==> src/rtl/alu_issue_stage.sv <==
// Two-stage issue/capture pipeline around the external combinational 32-bit ALU.
// S1 registers forwarded operands for the ALU; S2 captures the result for writeback.
module alu_issue_stage (
  input  logic        clk,
  input  logic        rst_n,
  input  logic        in_valid,
  output logic        in_ready,
  input  logic [3:0]  in_sel,
  input  logic [31:0] in_rs_val,
  input  logic [31:0] in_rt_val,
  input  logic [4:0]  in_rs_idx,
  input  logic [4:0]  in_rt_idx,
  input  logic [15:0] in_imm,
  input  logic        in_use_imm,
  input  logic        in_imm_zext,
  input  logic [4:0]  in_rd,
  input  logic        in_wb_en,
  output logic [31:0] alu_A,
  output logic [31:0] alu_B,
  output logic [3:0]  alu_sel,
  input  logic [31:0] alu_res,
  output logic        out_valid,
  input  logic        out_ready,
  output logic [31:0] out_res,
  output logic [4:0]  out_rd,
  output logic        out_wb_en,
  output logic [15:0] op_count,
  output logic [15:0] stall_count
);

  logic        s1_valid;
  logic [31:0] s1_a;
  logic [31:0] s1_b;
  logic [3:0]  s1_sel;
  logic [4:0]  s1_rd;
  logic        s1_wb_en;

  logic        s2_valid;
  logic [31:0] s2_res;
  logic [4:0]  s2_rd;
  logic        s2_wb_en;

  logic        s2_adv;
  logic        s1_adv;
  logic        accept;
  logic [31:0] ext_imm;
  logic [31:0] fwd_a;
  logic [31:0] fwd_b;
  logic [31:0] op_b;

  assign s2_adv   = !s2_valid || out_ready;
  assign s1_adv   = s1_valid && s2_adv;
  assign in_ready = !s1_valid || s2_adv;
  assign accept   = in_valid && in_ready;

  assign ext_imm = in_imm_zext ? {16'h0000, in_imm} : {{16{in_imm[15]}}, in_imm};

  // The youngest in-flight producer wins: S1 (result still in the ALU) before S2.
  always_comb begin
    fwd_a = in_rs_val;
    fwd_b = in_rt_val;
    if (in_rs_idx != 5'd0 && s1_valid && s1_wb_en && s1_rd == in_rs_idx)
      fwd_a = alu_res;
    else if (in_rs_idx != 5'd0 && s2_valid && s2_wb_en && s2_rd == in_rs_idx)
      fwd_a = s2_res;
    if (in_rt_idx != 5'd0 && s1_valid && s1_wb_en && s1_rd == in_rt_idx)
      fwd_b = alu_res;
    else if (in_rt_idx != 5'd0 && s2_valid && s2_wb_en && s2_rd == in_rt_idx)
      fwd_b = s2_res;
    op_b = in_use_imm ? ext_imm : fwd_b;
  end

  always_ff @(posedge clk or negedge rst_n) begin
    if (!rst_n) begin
      s1_valid <= 1'b0;
      s1_a     <= 32'h0;
      s1_b     <= 32'h0;
      s1_sel   <= 4'h0;
      s1_rd    <= 5'h0;
      s1_wb_en <= 1'b0;
    end else if (accept) begin
      s1_valid <= 1'b1;
      s1_a     <= fwd_a;
      s1_b     <= op_b;
      s1_sel   <= in_sel;
      s1_rd    <= in_rd;
      s1_wb_en <= in_wb_en;
    end else if (s1_adv) begin
      s1_valid <= 1'b0;
    end
  end

  // Data fields are only written on a load, so a stalled result stays intact.
  always_ff @(posedge clk or negedge rst_n) begin
    if (!rst_n) begin
      s2_valid <= 1'b0;
      s2_res   <= 32'h0;
      s2_rd    <= 5'h0;
      s2_wb_en <= 1'b0;
    end else if (s1_adv) begin
      s2_valid <= 1'b1;
      s2_res   <= alu_res;
      s2_rd    <= s1_rd;
      s2_wb_en <= s1_wb_en;
    end else if (s2_adv) begin
      s2_valid <= 1'b0;
    end
  end

  always_ff @(posedge clk or negedge rst_n) begin
    if (!rst_n) begin
      op_count    <= 16'h0;
      stall_count <= 16'h0;
    end else begin
      if (s2_valid && out_ready)
        op_count <= op_count + 16'd1;
      if (s2_valid && !out_ready && stall_count != 16'hFFFF)
        stall_count <= stall_count + 16'd1;
    end
  end

  assign alu_A     = s1_a;
  assign alu_B     = s1_b;
  assign alu_sel   = s1_sel;
  assign out_valid = s2_valid;
  assign out_res   = s2_res;
  assign out_rd    = s2_rd;
  assign out_wb_en = s2_wb_en;

endmodule

==> config.mk <==
export PLATFORM = ihp-sg13g2
export DESIGN_NAME = alu_issue_stage
export DESIGN_NICKNAME = d
export VERILOG_FILES = /design/src/rtl/alu_issue_stage.sv
export SDC_FILE = /design/constraint.sdc
export NUM_CORES = 1
export LEC_CHECK = 0
export BUFFER_PORTS_ARGS = -buffer_cell sg13g2_buf_2
export CORE_MARGIN = 20
export CORE_UTILIZATION = 40
export DETAILED_ROUTE_END_ITERATION = 7
export PLACE_DENSITY = 0.75
export SKIP_LAST_GASP = 1
export SYNTH_ARGS = -nofsm -noshare
export SYNTH_HDL_FRONTEND = slang
export SYNTH_SLANG_ARGS = --single-unit
==> constraint.sdc <==
create_clock -name clk -period 2.2 [get_ports clk]
set_input_delay 0.33 -clock clk [delete_from_list [all_inputs] [get_ports clk]]
set_output_delay 0.33 -clock clk [all_outputs]
set_load 0.02 [all_outputs]
==> reports/results.ini <==
[sta]
maxSlewViolCount=0
drv_fanout=1
fin_skew_ns=0.00953
fin_setup_tns_ns=0
layout_min_cycle_time_ns=1.69
fin_hold_ws_ns=0.142
slew_headroom_pct=84.0
rsz0062_at_grt=no
setup_violations=0
hold_viol=0
worstMarginPinSlew_ns=0.401
fmax_mhz=591
finalCritPeriodShare_pct=76.9

[logic_synthesis]
yosysSeqAreaShare_pct=50.2
synth_cell_types=32
ys_ff_latch=146
yosysMostFrequentCell=dfrbpq_1
synth_common_cells=dfrbpq_1 (146), o21ai_1 (137), a221oi_1 (68), nand2_1 (53), and2_1 (49)
yosysTopAreaCell=dfrbpq_1
syn_area_um2=14200
syn_inst=819
synth_fp_nets=957
ys.warnings.count=1
synth_area_per_cell_um2=17.4
synth.area.top_cells=dfrbpq_1 (50%), o21ai_1 (8.7%), a221oi_1 (6.9%), mux2_1 (5.4%), and2_1 (3.1%)
synth_top_flop_cell=dfrbpq_1
synth_top_area_share_pct=50.2

[global_routing]
grt_pass1_vias=7849
antenna_found_initial=0
grtUsageTotal_pct=10.5
grt_max_degree=17
overflow=0
grt_pass1_wl_um=61100

[power]
power_density_nw_per_um2=493
power_uw=9200
peakVddDrop_uv=12900
leakage_uw=1.14

[clock_tree]
tritoncts=done
cts_setup_buffers=0
clockBufferDepth=3
path_clk_slew_ns=0.03
cts_num_sinks=146
cts_buffers=49
cts-resized-gates=0
h-tree-depth=5
cts_hold_buf=0
clk_latency_ns=0.37
root_buffer=buf_8

[finish]
nets=1333
diodes=0
drive_above_1_share_pct=29.3
final_cells=1207
area_growth_pct=31.1

[floorplan]
pin_count=278
die_area_um2=52300
start_util_pct=40.9
core_um2=34900
rows=49
taps=0
die_w_um=229
fp.dieH_um=229

[critical_path]
cp_data_arrival_time_ns=1.94
cp-end-kind=flop
start_kind=flop
cp_data_required_time_ns=2.45
critPathMaxFanout=8
crit_type=reg -> reg

[worst_hold_path]
hold_path_class=in -> reg

[flow_run]
maxCapViolCount=0

[drt]
first_iter_violations=515
first_pass_iters=7
via_per_inst=6.39
vias=7708
drt_wl_total_um=42200
routedWlPerCell_um=35.0
drc_errors=0
detail-route-antenna-nets=0

[run_status]
violations=fanout limit
status=complete, but fails checks

[place]
port_buffers=277
gp_congestion=0.560
dp.cells=1144
dp_hpwl_um=34700

## layout by cell type (no fill, tap or decap)
cell | synthesis | layout
a21o_1 | 30 | 30
a21oi_1 | 40 | 40
a21oi_2 | 1 | 1
a221oi_1 | 68 | 68
a22oi_1 | 9 | 9
and2_1 | 49 | 49
and3_1 | 8 | 8
and3_2 | 1 | 1
buf_1 | 40 | 106
buf_16 | 0 | 16
buf_2 | 23 | 286
buf_4 | 9 | 1
buf_8 | 0 | 37
dfrbpq_1 | 146 | 146
inv_1 | 42 | 56
mux2_1 | 42 | 42
nand2_1 | 53 | 53
nand2_2 | 4 | 4
nand2b_1 | 3 | 3
nand3_1 | 20 | 20
nand3b_1 | 2 | 2
nand4_1 | 4 | 4
nor2_1 | 14 | 14
nor2_2 | 1 | 1
nor2b_1 | 1 | 1
nor3_1 | 6 | 6
nor3_2 | 1 | 1
nor4_1 | 10 | 10
nor4_2 | 6 | 6
o21ai_1 | 137 | 137
or2_1 | 5 | 5
or4_1 | 2 | 2
xnor2_1 | 16 | 16
xor2_1 | 26 | 26
## kinds of logic after synthesis
family | after synthesis | synth area share (%)
AOI/OAI and AO/OA | 285 | 21.7
and+or+nand+nor | 190 | 12.4
DFF | 146 | 50.2
buffers and inverters | 114 | 6.03
xor gates and xnor gates | 42 | 4.28
muxes | 42 | 5.35
## worst max-delay path, cell delays in order, from the launching register on
cell      delay (ns)
dfrbpq_1        0.18
buf_1           0.17
nand2_2         0.15
nor4_2          0.22
nand2_2         0.18
buf_2           0.19
buf_1           0.18
a221oi_1        0.20
o21ai_1         0.10
## layout make-up
type / count / area (µm²)
clock buffers: 49 / 1500
multi-input cells: 559 / 6230
fillers: 1954 / 16200
inverters: 42 / 229
flip-flops and latches: 146 / 7150
clock inverters: 14 / 76.2
repair buffers: 397 / 3470
## metal layers
layer / wire (µm) / vias up / share of wire (%) / track usage, %
Metal1: - / 3838 / - / -
Metal2: 20300 / 3571 / 48 / 24.8
Metal3: 19600 / 292 / 46 / 17.5
Metal4: 2240 / 7 / 5.3 / 0.667
Metal5: 52 / - / 0.12 / 0
## through the flow
step / cell area (µm²) / worst slack [ns] / utilization [%]
finish: 18700 / 0.508 / 53.6
global route: 18700 / 0.330 / 53.6
CTS: 18700 / 0.534 / 53.6
detailed placement: 17100 / 0.401 / 49.0
global placement: 17100 / 0.477 / 49.0
floorplan: 14200 / 0.820 / -
## state kept, by name (all words and copies together) (netlist names), 4 cells and up
register     cells
op_count        16
alu_B           32
alu_sel          4
alu_A           32
s1_rd            5
out_res         32
out_rd           5
stall_count     16
## power by group
part,internal [µW],switching (µW)
combinational,680,969
sequential,4130,274
clock,2170,976
total,6980,2220
## path summary, 6_finish.rpt
kind / to / slack, ns / start / cells after the start
worst min register to register: op_count[15] / 0.27 / op_count[15] / 1
worst max register to register: alu_B[10] / 0.51 / out_valid / 8
worst max-delay path: alu_B[10] / 0.51 / out_valid / 8
worst min-delay path: s1_valid / 0.14 / in_valid / 2
max in group asynchronous: out_res[18] / 1.33 / rst_n / 4
min in group asynchronous: alu_B[25] / 0.21 / rst_n / 1
Power figures use the tool's default switching activity.
